## src/rtl/scpu_fetch_unit_if.sv

```systemverilog
`default_nettype none
// ============================================================================
//  Module   : scpu_fetch_unit_if
//  Brief    : Instruction-memory request/ready port of the fetch stage.
//  Revision : 1.0
// ============================================================================
interface scpu_fetch_unit_if;
    logic        imem_req;
    logic [31:0] imem_addr;
    logic [31:0] imem_rdata;
    logic        imem_ready;

    modport master (
        output imem_req,
        output imem_addr,
        input  imem_rdata,
        input  imem_ready
    );

    modport slave (
        input  imem_req,
        input  imem_addr,
        output imem_rdata,
        output imem_ready
    );
endinterface
`default_nettype wire

```

## src/rtl/scpu_fetch_unit.sv

```systemverilog
`default_nettype none
// ============================================================================
//  Module   : scpu_fetch_unit
//  Brief    : PC register, handshaked instruction fetch with timeout/retry and
//             next-PC selection for the single-cycle control unit.
//  Revision : 1.0
// ============================================================================
module scpu_fetch_unit #(
    parameter logic [31:0] RESET_PC      = 32'h0000_0000,
    parameter int unsigned FETCH_TIMEOUT = 16
) (
    input  wire logic               clk,
    input  wire logic               rst_n,
    scpu_fetch_unit_if.master       imem,
    input  wire logic [1:0]         Branch,
    input  wire logic [31:0]        jr_target,
    input  wire logic               exec_stall,
    output logic      [31:0]        inst,
    output logic      [5:0]         OPcode,
    output logic      [5:0]         Fun,
    output logic                    inst_valid,
    output logic      [31:0]        pc_out,
    output logic      [31:0]        pc_plus4,
    output logic                    fetch_err,
    output logic                    jr_misalign,
    output logic      [31:0]        retired
);

    localparam int CNT_W = (FETCH_TIMEOUT > 1) ? $clog2(FETCH_TIMEOUT) : 1;
    localparam logic [CNT_W-1:0] c_to_last  = CNT_W'(FETCH_TIMEOUT - 1);
    localparam logic [31:0]      c_reset_pc = {RESET_PC[31:2], 2'b00};

    typedef enum logic [1:0] {
        S_FETCH = 2'd0,
        S_EXEC  = 2'd1,
        S_RETRY = 2'd2
    } state_t;

    state_t           r_state;
    logic [31:0]      r_pc;
    logic [31:0]      r_inst;
    logic [31:0]      r_retired;
    logic [CNT_W-1:0] r_cnt;
    logic             r_req;
    logic             r_valid;
    logic             r_ferr;
    logic             r_jmis;

    logic [31:0]      w_pc_plus4;
    logic [31:0]      w_br_off;
    logic [31:0]      w_next_pc;
    logic             w_jr_mis;

    assign w_pc_plus4 = r_pc + 32'd4;
    assign w_br_off   = {{14{r_inst[15]}}, r_inst[15:0], 2'b00};
    assign w_jr_mis   = (Branch == 2'b11) && (jr_target[1:0] != 2'b00);

    always_comb begin
        w_next_pc = w_pc_plus4;
        case (Branch)
            2'b00:   w_next_pc = w_pc_plus4;
            2'b01:   w_next_pc = w_pc_plus4 + w_br_off;
            2'b10:   w_next_pc = {w_pc_plus4[31:28], r_inst[25:0], 2'b00};
            default: w_next_pc = {jr_target[31:2], 2'b00};
        endcase
    end

    // The request is registered, so the first fetch after reset spends one
    // cycle raising imem_req before the timeout counter starts.
    always_ff @(posedge clk or negedge rst_n) begin
        if (!rst_n) begin
            r_state   <= S_FETCH;
            r_pc      <= c_reset_pc;
            r_inst    <= 32'd0;
            r_retired <= 32'd0;
            r_cnt     <= '0;
            r_req     <= 1'b0;
            r_valid   <= 1'b0;
            r_ferr    <= 1'b0;
            r_jmis    <= 1'b0;
        end else begin
            r_ferr <= 1'b0;
            r_jmis <= 1'b0;
            case (r_state)
                S_FETCH: begin
                    if (!r_req) begin
                        r_req <= 1'b1;
                    end else if (imem.imem_ready) begin
                        r_inst  <= imem.imem_rdata;
                        r_req   <= 1'b0;
                        r_valid <= 1'b1;
                        r_cnt   <= '0;
                        r_state <= S_EXEC;
                    end else if (r_cnt == c_to_last) begin
                        r_ferr  <= 1'b1;
                        r_req   <= 1'b0;
                        r_cnt   <= '0;
                        r_state <= S_RETRY;
                    end else begin
                        r_cnt <= r_cnt + 1'b1;
                    end
                end
                S_RETRY: begin
                    r_req   <= 1'b1;
                    r_state <= S_FETCH;
                end
                S_EXEC: begin
                    if (!exec_stall) begin
                        r_pc      <= w_next_pc;
                        r_retired <= r_retired + 32'd1;
                        r_jmis    <= w_jr_mis;
                        r_valid   <= 1'b0;
                        r_req     <= 1'b1;
                        r_state   <= S_FETCH;
                    end
                end
                default: begin
                    r_req   <= 1'b0;
                    r_valid <= 1'b0;
                    r_cnt   <= '0;
                    r_state <= S_FETCH;
                end
            endcase
        end
    end

    assign imem.imem_req  = r_req;
    assign imem.imem_addr = r_pc;

    assign inst        = r_inst;
    assign OPcode      = r_inst[31:26];
    assign Fun         = r_inst[5:0];
    assign inst_valid  = r_valid;
    assign pc_out      = r_pc;
    assign pc_plus4    = w_pc_plus4;
    assign fetch_err   = r_ferr;
    assign jr_misalign = r_jmis;
    assign retired     = r_retired;

endmodule
`default_nettype wire

```

## src/flat_wrapper.sv

```systemverilog
// flat-port wrapper written by rule: the top's interface ports become plain ports
module scpu_fetch_unit_flat 
#(
    parameter logic [31:0] RESET_PC      = 32'h0000_0000,
    parameter int unsigned FETCH_TIMEOUT = 16
)
  (clk, rst_n, Branch, jr_target, exec_stall, inst, OPcode, Fun, inst_valid, pc_out, pc_plus4, fetch_err, jr_misalign, retired, imem_imem_req, imem_imem_addr, imem_imem_rdata, imem_imem_ready);
  scpu_fetch_unit_if imem_i ();
  input  wire logic clk;
  input  wire logic rst_n;
  input  wire logic [1:0] Branch;
  input  wire logic [31:0] jr_target;
  input  wire logic exec_stall;
  output logic      [31:0] inst;
  output logic      [5:0] OPcode;
  output logic      [5:0] Fun;
  output logic inst_valid;
  output logic      [31:0] pc_out;
  output logic      [31:0] pc_plus4;
  output logic fetch_err;
  output logic jr_misalign;
  output logic      [31:0] retired;
  output wire logic [$bits(imem_i.imem_req)-1:0] imem_imem_req;
  output wire logic [$bits(imem_i.imem_addr)-1:0] imem_imem_addr;
  input wire logic [$bits(imem_i.imem_rdata)-1:0] imem_imem_rdata;
  input wire logic [$bits(imem_i.imem_ready)-1:0] imem_imem_ready;
  assign imem_imem_req = imem_i.imem_req;
  assign imem_imem_addr = imem_i.imem_addr;
  assign imem_i.imem_rdata = imem_imem_rdata;
  assign imem_i.imem_ready = imem_imem_ready;
  scpu_fetch_unit #(.RESET_PC(RESET_PC), .FETCH_TIMEOUT(FETCH_TIMEOUT)) u_core (.clk(clk), .rst_n(rst_n), .imem(imem_i), .Branch(Branch), .jr_target(jr_target), .exec_stall(exec_stall), .inst(inst), .OPcode(OPcode), .Fun(Fun), .inst_valid(inst_valid), .pc_out(pc_out), .pc_plus4(pc_plus4), .fetch_err(fetch_err), .jr_misalign(jr_misalign), .retired(retired));
endmodule
```

## config.mk

```make
export PLATFORM = ihp-sg13g2
export DESIGN_NAME = scpu_fetch_unit_flat
export DESIGN_NICKNAME = d
export VERILOG_FILES = /design/src/rtl/scpu_fetch_unit_if.sv /design/src/rtl/scpu_fetch_unit.sv /design/src/flat_wrapper.sv
export SDC_FILE = /design/constraint.sdc
export NUM_CORES = 1
export LEC_CHECK = 0
export BUFFER_PORTS_ARGS = -buffer_cell sg13g2_buf_2
export CORE_MARGIN = 22
export CORE_UTILIZATION = 38
export CTS_CLUSTER_DIAMETER = 40
export DETAILED_ROUTE_END_ITERATION = 10
export GPL_ROUTABILITY_DRIVEN = 0
export MAX_ROUTING_LAYER = Metal4
export PLACE_DENSITY = 0.7
export SYNTH_ARGS = -nofsm -noshare
export SYNTH_HDL_FRONTEND = slang
export SYNTH_SLANG_ARGS = --single-unit
```

## constraint.sdc

```tcl
create_clock -name clk -period 2.6 [get_ports clk]
set_input_delay 0.13 -clock clk [delete_from_list [all_inputs] [get_ports clk]]
set_output_delay 0.13 -clock clk [all_outputs]
set_load 0.01 [all_outputs]
```

Yosys cells after proc, flatten, opt, wreduce, memory -nomap -nowiden
Cells that the tools add are included.

storage, ports and cells
  word-level logic and storage cells = 61
  register bits = 106

cells by class
  reductions and logical operators = 10
  muxes and demuxes = 25
  add/subtract/negate cells = 4
  equal/unequal tests = 10
  bitwise operators = 3

operator list
  kind                                                   count
  one-hot mux 32 bit (3 select lines)                    1
  adder 32 x 1 -> 32 bit, second input constant          1
  adder 32 x 3 -> 32 bit, second input constant          1
  adder 32 bit                                           1
  2-to-1 mux 1 bit                                       13
  2-to-1 mux 4 bit                                       3
  2-to-1 mux 2 bit                                       4
  one-hot mux 4 bit (2 select lines)                     1
  == test 2 bit, second input constant                   3
  one-hot mux 1 bit (3 select lines)                     2
  AND reduction 3 bit                                    2
  adder 4 x 1 -> 4 bit, second input constant            1
  == test 2 x 1 -> 1 bit, second input constant          2
  == test 4 bit, second input constant                   1
  zero test 2 bit                                        2
  inequality test 2 bit, second input constant           2
  one-hot mux 2 bit (2 select lines)                     1
  AND reduction 2 bit                                    2
  AND reduction 4 bit                                    1
  inequality test 3 x 2 -> 1 bit, second input constant  1
  inverter 1 bit                                         3
  inequality test 2 x 1 -> 1 bit, second input constant  1
  nonzero test 2 bit                                     1
  OR reduction 2 bit                                     1
  logical AND 1 bit                                      1

Longest topological paths before layout
Gate-level depths: netlist (run 1).

  word-level depth = 5
  gate-level depth with buffers = 17
  gate-level depth less buffers = 13

Worst setup path before layout (run 1)
Ideal clock, no wire load.

  path type = register to register
  start point = reg u_core.r_pc[4], in the netlist u_core.imem.imem_addr[4]
  end point = reg u_core.r_pc[23], in the netlist u_core.imem.imem_addr[23]
  slack = 188 ps
  data required time = 2474 ps
  clock period less this slack = 2412 ps
  path buffers = 3
  arrival time = 2286 ps
  stages on the path, launching flop included = 16
  setup time = 126 ps
  cell sequence = dfrbpq_1 -> buf_8 -> nand3_1 -> buf_2 -> nor4_2 -> xnor2_1 -> xor2_1 -> and4_1 -> a221oi_1 -> a21o_1 -> buf_4 -> nand4_1 -> mux2_1 -> mux2_1 -> a221oi_1 -> o21ai_1

on the way
  cells in the longest elaborated chain, start to end = 3

RTL lines
  item                                 line                    text
  start: declaration                   scpu_fetch_unit.sv:40   logic [31:0] r_pc;
  start signal: assignment             scpu_fetch_unit.sv:73   r_pc <= c_reset_pc;
  start signal: assignment             scpu_fetch_unit.sv:109  r_pc <= w_next_pc;
  adder 32 x 3 -> 32 bit               scpu_fetch_unit.sv:54   assign w_pc_plus4 = r_pc + 32'd4;
  via pc_plus4[12]                     flat_wrapper.sv:19      output logic [31:0] pc_plus4;
  adder 32 bit                         scpu_fetch_unit.sv:62   2'b01: w_next_pc = w_pc_plus4 + w_br_off;
  one-hot mux 32 bit (3 select lines)  scpu_fetch_unit.sv:60   case (Branch)

The timed path passes the listed nets, and every way through them passes these cells.
A chain may end at the register's enable or synchronous reset.

Final worst setup path (run 1)
  start point = reg u_core.r_retired[0], in the netlist u_core.retired[0]
  end point = reg u_core.r_retired[31], in the netlist u_core.retired[31]

on the way
  cells in the longest elaborated chain, start to end = 1

RTL lines
  item                      line                    text
  start: declaration        scpu_fetch_unit.sv:42   logic [31:0] r_retired;
  start signal: assignment  scpu_fetch_unit.sv:110  r_retired <= r_retired + 32'd1;
  adder 32 x 1 -> 32 bit    scpu_fetch_unit.sv:110

No other way between the ends.

==> results of run 1 <==
-- worst max-delay path, cell delays in order, from the launching register on --
cell and delay, ns:
dfrbpq_1 0.24, nand3_1 0.14, nor4_2 0.17, nand4_1 0.20, nor2_2 0.14, and4_1 0.24
and4_1 0.20, and2_1 0.16, nand3_1 0.21, nor3_2 0.16, and2_1 0.16, nand4_1 0.15
xnor2_1 0.12
-- layout make-up --
class,count,share of cell area
Inverter,41,0.0127
Tie cell,6,0.00248
Multi-Input combinational cell,757,0.459
Timing Repair Buffer,374,0.190
Sequential cell,104,0.290
Clock buffer,17,0.0427
Clock inverter,8,0.00248
-- per-stage QoR --
step	setup slack (ns)	instance area [um2]
floorplan	0.188	14700
global placement	0.205	16400
detailed placement	0.125	16400
CTS	0.122	17500
global route	-0.0554	17600
finish	0.174	17600
-- kinds of logic (layout without fill, tap and decap cells) --
kind of cell           count (synthesis)  after routing  share of synthesized area
multiplexers                          48             48                     0.0595
XOR/XNOR                              89             89                     0.0883
buffers and inverters                189            440                      0.101
AO/OA/AOI/OAI                        239            239                      0.163
AND/OR/NAND/NOR                      381            381                      0.240
other                                  1              6                   0.000496
flip-flops                           104            104                      0.348
-- power breakdown --
part           internal (mW)  switching [mW]
registers               2.90           0.421
clock network          0.931           0.527
logic                   1.76            2.36
-- flip-flops by register name, summed over array words and instances (netlist names) --
register and count:
u_core.fetch_err 1, u_core.imem.imem_addr 30, u_core.r_state 2, u_core.jr_misalign 1, u_core.imem.imem_req 1, u_core.inst_valid 1, u_core.retired 32, u_core.r_cnt 4
u_core.inst 32
-- worst max-delay path by stage --
stage / to / cells after the start / start / slack, ns
after floorplan: u_core.imem.imem_addr[23] / 15 / u_core.imem.imem_addr[4] / 0.19
after global placement: u_core.imem.imem_addr[24] / 13 / u_core.imem.imem_addr[2] / 0.21
after detailed placement: u_core.imem.imem_addr[24] / 14 / u_core.imem.imem_addr[2] / 0.13
after CTS: u_core.retired[31] / 12 / u_core.retired[0] / 0.12
after global routing: u_core.retired[31] / 12 / u_core.retired[0] / -0.06
final: u_core.retired[31] / 12 / u_core.retired[0] / 0.17
-- cells in the mapped netlist, drive strengths merged (24+ instances only) --
library cell / count / share of area
o21ai: 121 / 0.075
nand3: 35 / 0.022
buf: 148 / 0.085
a21oi: 56 / 0.035
inv: 41 / 0.015
xnor2: 68 / 0.067
mux2: 48 / 0.060
a22oi: 25 / 0.019
nand2: 106 / 0.053
nor3: 31 / 0.020
dfrbpq: 104 / 0.35
nor2: 66 / 0.033
and2: 24 / 0.015
-- repair_timing --
action,in CTS,in global routing
hold endpoints to repair,18,0
gates resized for setup,0,2
setup buffers,0,5
hold buffers,18,0
endpoints found under the setup margin,0,9
-- layer usage --
metal	wire length (um)	track usage
Metal4	1470	0.00333
Metal5	0	-
Metal3	18000	0.144
Metal2	20500	0.218
==> metrics.txt, run 1 <==
outcome complete, but fails checks; failing checks max-fanout violations; vias per cell 6.33; flops & latches, synth 104; Synth Instances 1051; Clock Skew 0.0150 ns; area of the multi-input gates 0.00807 mm2; Die ar. 0.0577 mm2; DRC Markers 0; share of cells above drive strength 1 0.213; beginning of the worst hold path imem_imem_rdata[15]; largest net degree at the start of global routing 17; crit end category flop; Required @ worst endpoint 2.78 ns; CTS tree built; RSZ-0062 raised after global routing yes; Design Power 8.90 mW; initial antenna violation count 0; CTS buffer count 17; Sum Neg Setup Slack 0 ns; clk slew on worst S/H paths 0.03 ns; Finished Layout Cells 1307; Area growth syn-to-layout 20.0%; Skew-Pair Late Insertion Delay 0.31 ns; Ports 246; Starting Density 0.388; Leakage 1350 nW; Post-Route WL 40000 um; Root Driver buf_8; Hold Worst Slack 0.0137 ns; Final period util 0.933; worst-margin pin slew 0.478 ns; relative slew slack 0.810; R2R setup slack 0.17 ns; commonest non-fill, non-tap cell in the layout buf_2; Sinks on Clock Net 104; Netlist cell types 38; initial drt markers 527; worst min-delay path class in -> reg; Avg Inst Size Synth 13.9 um2; hold path endpoint u_core.inst[15]; Main synth FF type dfrbpq_1; min Tclk post-route 2.43 ns; Pins Over Slew Limit 0; CORE AREA 0.0378 mm2; max-fanout violation count 1; Cells on Worst Hold Path 3; Core Util, Final 0.465; RR Startpoint u_core.retired[0]; power per cell area 506 mW/mm2; Antenna Nets Post-Route 0; WP data arrival 2.61 ns; FF-to-FF End u_core.retired[31]; fillers 2324; DP Wirelength 32500 um; clock tree buffer depth 2; vias in the first global route 8191; die height 240 um; drt pass-1 iters 4; Port Buffers 239; Fmax achieved 412 MHz; CP Launch Type flop; Total GRT Usage 0.123; die width 240 um; total congestion overflow 0; type of the worst setup path reg -> reg; vias 8274; n_diodes 0; # nets final 1371; max cap viols 0; # rows 51; average wire per standard cell 30.6 um; Final Hold Viols 0; placed insts 1259; most frequent cells in the layout buf_2, o21ai_1, buf_1; Synth warnings 1; register area share after synthesis 0.348; VDD IR max 0.00973 V; CP max FO 5; first-pass GRT wire length 59500 um; path depth of the worst reg2reg path 12; Taps Inserted 0; Final setup violation count 0; Mapped Area 0.0146 mm2; storage element area 0.00509 mm2; H-tree levels 4
No activity file was read; power rests on OpenSTA's default activity.
==> run 2: changes to the inputs <==
- CAP_MARGIN: not set -> 0
- RECOVER_POWER: not set -> 100
==> run 2 against run 1 <==
Effect of this change:
- the flow still finishes with violations (max-fanout violations)
- fmax about the same
- global-route usage unchanged
- first-iteration DRC count up 3.2%
- via count rose by 0.59%
- sequential share of layout area increased by 0.29 points
- critical path type unchanged
- combinational power shrank 2%
- non-clock buffer count is the same
- die area did not move
- wire length shrank 0.20%
- clock power barely moved
- flip-flop and latch count is the same
==> metrics.txt, run 2 (synthesis results as in run 1) <==
most frequent cells in the layout buf_1, buf_2, o21ai_1; max-fanout violation count 1; CP Launch Type flop; worst min-delay path class in -> reg; Fmax achieved 412 MHz; Final Hold Viols 0; n_diodes 0; type of the worst setup path reg -> reg; Global Route Metal2 Usage 0.218; first-pass GRT wire length 59500 um; RR Startpoint u_core.imem.imem_addr[2]; FF-to-FF End u_core.imem.imem_addr[24]; R2R setup slack 0.17 ns; switching share of power 0.375; slowest CP cell dfrbpq_1; Total GRT Usage 0.123; Area growth syn-to-layout 18.9%; die height 240 um; path depth of the worst reg2reg path 15; Skew-Pair Late Insertion Delay 0.31 ns; CP max FO 8; Leakage 1350 nW; average wire per standard cell 30.5 um; Finished Layout Cells 1307; Post-Route WL 39900 um; # nets final 1371; Starting Density 0.388; Taps Inserted 0; clock power share 0.166; Clock Skew 0.0147 ns; Flop pwr share 0.377; Cells on Worst Hold Path 3; CTS buffer count 17; Metal3 GRT Util 0.144; Final period util 0.934; dominant delay contributor by cell family on the critical path simple AND/OR/NAND/NOR gates; Final setup violation count 0; failing checks max-fanout violations; outcome complete, but fails checks; drt pass-1 iters 4; Antenna Nets Post-Route 0; # rows 51; gr busiest metal Metal2; Root Driver buf_8; power per cell area 505 mW/mm2; Sinks on Clock Net 104; Metal4 global-route usage 0.00333; H-tree levels 4; Pins Over Slew Limit 0; Final Instance Area 0.0174 mm2; VDD IR max 0.00970 V; WP data arrival 2.60 ns; worst-path cell chain nand3_1, buf_4, buf_2, nor4_2, xnor2_1, xor2_1, and4_1, a221oi_1, a21o_2, nand4_1, buf_1, or3_1, nand4_1, nor2b_1, a22oi_1; Setup crit end u_core.imem.imem_addr[24]; Ports 246; DP Wirelength 32500 um; vias 8323; min Tclk post-route 2.43 ns; placed insts 1259; crit end category flop; critical path startpoint u_core.imem.imem_addr[2]; worst-margin pin slew 0.482 ns; share of cells above drive strength 1 0.140; Required @ worst endpoint 2.78 ns; largest net degree at the start of global routing 17; max incr delay on CP 0.26 ns; RSZ-0062 raised after global routing yes; DRC Markers 0; Port Buffers 239; CTS tree built; clock tree buffer depth 2; Psw 3.30 mW; total congestion overflow 0; die width 240 um; initial drt markers 544; max cap viols 0; commonest non-fill, non-tap cell in the layout buf_1; fillers 2370; Buf/Inv on CP 3; vias per cell 6.37; CORE AREA 0.0378 mm2; clk slew on worst S/H paths 0.03 ns; initial antenna violation count 0; Int Power 5.49 mW; Placed Area 0.0164 mm2; instance count on the critical path 15; Gate power share 0.457; vias in the first global route 8191; cell mode on critical path nand4_1; relative slew slack 0.808; Die ar. 0.0577 mm2
run 2: tightest hold or removal path, stage by stage:
cell	delay (ns)
buf_2	0.06
nand2_1	0.04
o21ai_1	0.05
run 2: worst min-delay path by stage:
| stage | startpoint | endpoint | slack, ns |
|---|---|---|---|
| after floorplan | rst_n | u_core.fetch_err | 0.23 |
| after global placement | u_core.retired[31] | u_core.retired[31] | 0.27 |
| after detailed placement | u_core.retired[31] | u_core.retired[31] | 0.27 |
| after CTS | imem_imem_rdata[10] | u_core.inst[10] | 0.003 |
| after global routing | imem_imem_rdata[14] | u_core.inst[14] | 0.001 |
| final | imem_imem_rdata[15] | u_core.inst[15] | 0.01 |
run 2: area by class of cell:
type	instances	area, um2	area share
Sequential cell	104	5090	0.293
Tie cell	6	43.5	0.00250
Clock inverter	8	43.5	0.00250
Multi-Input combinational cell	757	8070	0.464
Clock buffer	17	749	0.0431
Inverter	41	223	0.0128
Timing Repair Buffer	374	3170	0.182
run 2: power by group through the flow:
| stage | sequential, mW | clock [mW] | combinational [mW] |
|---|---|---|---|
| after floorplan | 3.23 | 0 | 2.75 |
| after global placement | 3.32 | 0 | 4.02 |
| after detailed placement | 3.34 | 0 | 4.07 |
| after CTS | 3.32 | 1.49 | 4.11 |
| after global routing | 3.38 | 1.55 | 4.41 |
| final | 3.31 | 1.46 | 4.02 |
run 2: what timing repair did:
| item | 4_1_cts | 5_1_grt |
|---|---|---|
| hold endpoints to repair | 18 | 0 |
| setup buffers | 0 | 5 |
| endpoints found under the setup margin | 0 | 9 |
| hold buffers | 18 | 0 |
| gates resized for setup | 0 | 2 |
run 2: through the flow:
step	utilization	setup TNS (ns)	worst slack [ns]	hold slack, ns	power (mW)
after floorplan	-	0	0.188	0.226	5.98
final	0.461	0	0.172	0.0136	8.79
after global routing	0.461	-0.0690	-0.0554	0.00143	9.34
after CTS	0.464	0	0.122	0.00303	8.92
after global placement	0.435	0	0.205	0.268	7.34
after detailed placement	0.435	0	0.125	0.273	7.41
run 2: metal layers:
layer   routed length [um]  up-vias
Metal3               18000      251
Metal4                1440        0
Metal2               20400     3909
Metal1                   -     4163
Metal5                   0        -
==> run 3: changes to the inputs <==
- CTS_BUF_LIST: not set -> sg13g2_buf_4
==> run 3 against run 2 <==
Effect of this change:
- the run still ends with max-fanout violations unresolved
- final area fell by 2.1%
- critical endpoint is now u_core.imem.imem_addr[14]
- sequential power barely moved
- hold slack improved by 0.021 ns
- cell count rose by 1.2%
- first-iteration DRC count fell by 1.1%
- highest routed layer unchanged
- sequential share of layout area rose by 0.65 points
- utilization fell by 0.99 points
==> metrics.txt, run 3 (synthesis results as in run 1) <==
outcome complete, but fails checks; failing checks max-fanout violations; WP data arrival 2.64 ns; die width 240 um; Port Buffers 239; n_diodes 0; Final Hold Viols 0; initial antenna violation count 0; Starting Density 0.388; Metal4 Routed Length 1330 um; Root Driver buf_4; first-pass GRT wire length 59300 um; type of the worst setup path reg -> reg; power per cell area 464 mW/mm2; vias 8334; Required @ worst endpoint 2.80 ns; average wire per standard cell 30.1 um; Total GRT Usage 0.123; Sinks on Clock Net 104; Die ar. 0.0577 mm2; Metal3 Wirelength 18000 um; setup ws final 0.165 ns; Antenna Nets Post-Route 0; Clock Skew 0.0153 ns; clk slew on worst S/H paths 0.06 ns; worst-margin pin slew 0.471 ns; pre-CTS setup slack 0.125 ns; # nets final 1387; CTS tree built; share of cells above drive strength 1 0.0892; die height 240 um; Skew-Pair Late Insertion Delay 0.31 ns; Setup crit end u_core.imem.imem_addr[14]; Design Power 7.89 mW; clock tree buffer depth 2; critical path startpoint u_core.imem.imem_addr[2]; H-tree levels 4; initial drt markers 538; DP Wirelength 32500 um; Post-Route WL 39800 um; drt pass-1 iters 5; Area growth syn-to-layout 16.3%; Leakage 1360 nW; crit end category flop; RR Startpoint u_core.imem.imem_addr[2]; Taps Inserted 0; worst min-delay path class in -> reg; relative slew slack 0.812; # rows 51; total congestion overflow 0; vias in the first global route 8211; top sig layer Metal4; R2R setup slack 0.17 ns; CP Launch Type flop; Ports 246; Pins Over Slew Limit 0; VDD IR max 0.00849 V; commonest non-fill, non-tap cell in the layout buf_1; CP max FO 8; Metal2 Wirelength 20400 um; max-fanout violation count 1; Fmax achieved 411 MHz; Final period util 0.936; CTS buffer count 17; most frequent cells in the layout buf_1, o21ai_1, nand2_1; largest net degree at the start of global routing 17; path depth of the worst reg2reg path 15; min Tclk post-route 2.43 ns; max cap viols 0; CORE AREA 0.0378 mm2; Final setup violation count 0; FF-to-FF End u_core.imem.imem_addr[14]; DRC Markers 0; vias per cell 6.30
## run 3: layout make-up
cell class                 count  area, um2
inverter                      41        223
timing repair buffer         390       3310
tie                            6       43.5
multi-input combinational    757       8060
clock buffer                  17        247
sequential                   104       5100
clock inverter                 8       43.5
fill                        2421      20700
## run 3: critical path, stage by stage, from the launching register on
cell and delay, ns:
dfrbpq_1 0.28, nand3_1 0.12, buf_4 0.10, buf_2 0.12
nor3_1 0.21, xnor2_1 0.18, xnor2_1 0.14, nand3_1 0.09
nand4_1 0.16, a221oi_1 0.29, buf_1 0.14, xnor2_1 0.09
mux2_1 0.18, o21ai_1 0.05, o21ai_1 0.07, mux2_1 0.12
## run 3: worst min-delay path by stage
stage / from / to / slack (ns) / depth (start not counted)
after CTS: imem_imem_rdata[1] / u_core.inst[1] / 0.002 / 2
after global routing: jr_target[0] / u_core.jr_misalign / 0.01 / 3
final: jr_target[0] / u_core.jr_misalign / 0.03 / 3
after global placement: u_core.retired[31] / u_core.retired[31] / 0.27 / 1
after floorplan: rst_n / u_core.fetch_err / 0.23 / 0
after detailed placement: u_core.retired[31] / u_core.retired[31] / 0.27 / 1
## run 3: power by group
group | internal [mW] | total, mW | switching (mW)
sequential | 2.88 | 3.30 | 0.416
clock | 0.250 | 0.654 | 0.403
combinational | 1.59 | 3.94 | 2.35
## run 3: metal layers
layer   vias to the layer above  track usage
Metal1                     4195            -
Metal2                     3919        0.218
Metal3                      220        0.144
Metal4                        0      0.00272
Metal5                        -            -
## run 3: what timing repair did
item,CTS,global route
setup endpoints to repair,0,12
hold buffers,29,5
resized for setup,0,4
hold endpoints to repair,29,5
setup buffers,0,5
## run 3: through the flow
step | utilization | hold WS [ns] | cells | instance area, um2 | TNS [ns]
floorplan | - | 0.226 | 1056 | 14700 | 0
global placement | 0.435 | 0.268 | 1259 | 16400 | 0
detailed placement | 0.435 | 0.273 | 1259 | 16400 | 0
CTS | 0.455 | 0.00191 | 1313 | 17200 | 0
global route | 0.451 | 0.0101 | 1323 | 17000 | -0.0229
finish | 0.451 | 0.0345 | 1323 | 17000 | 0
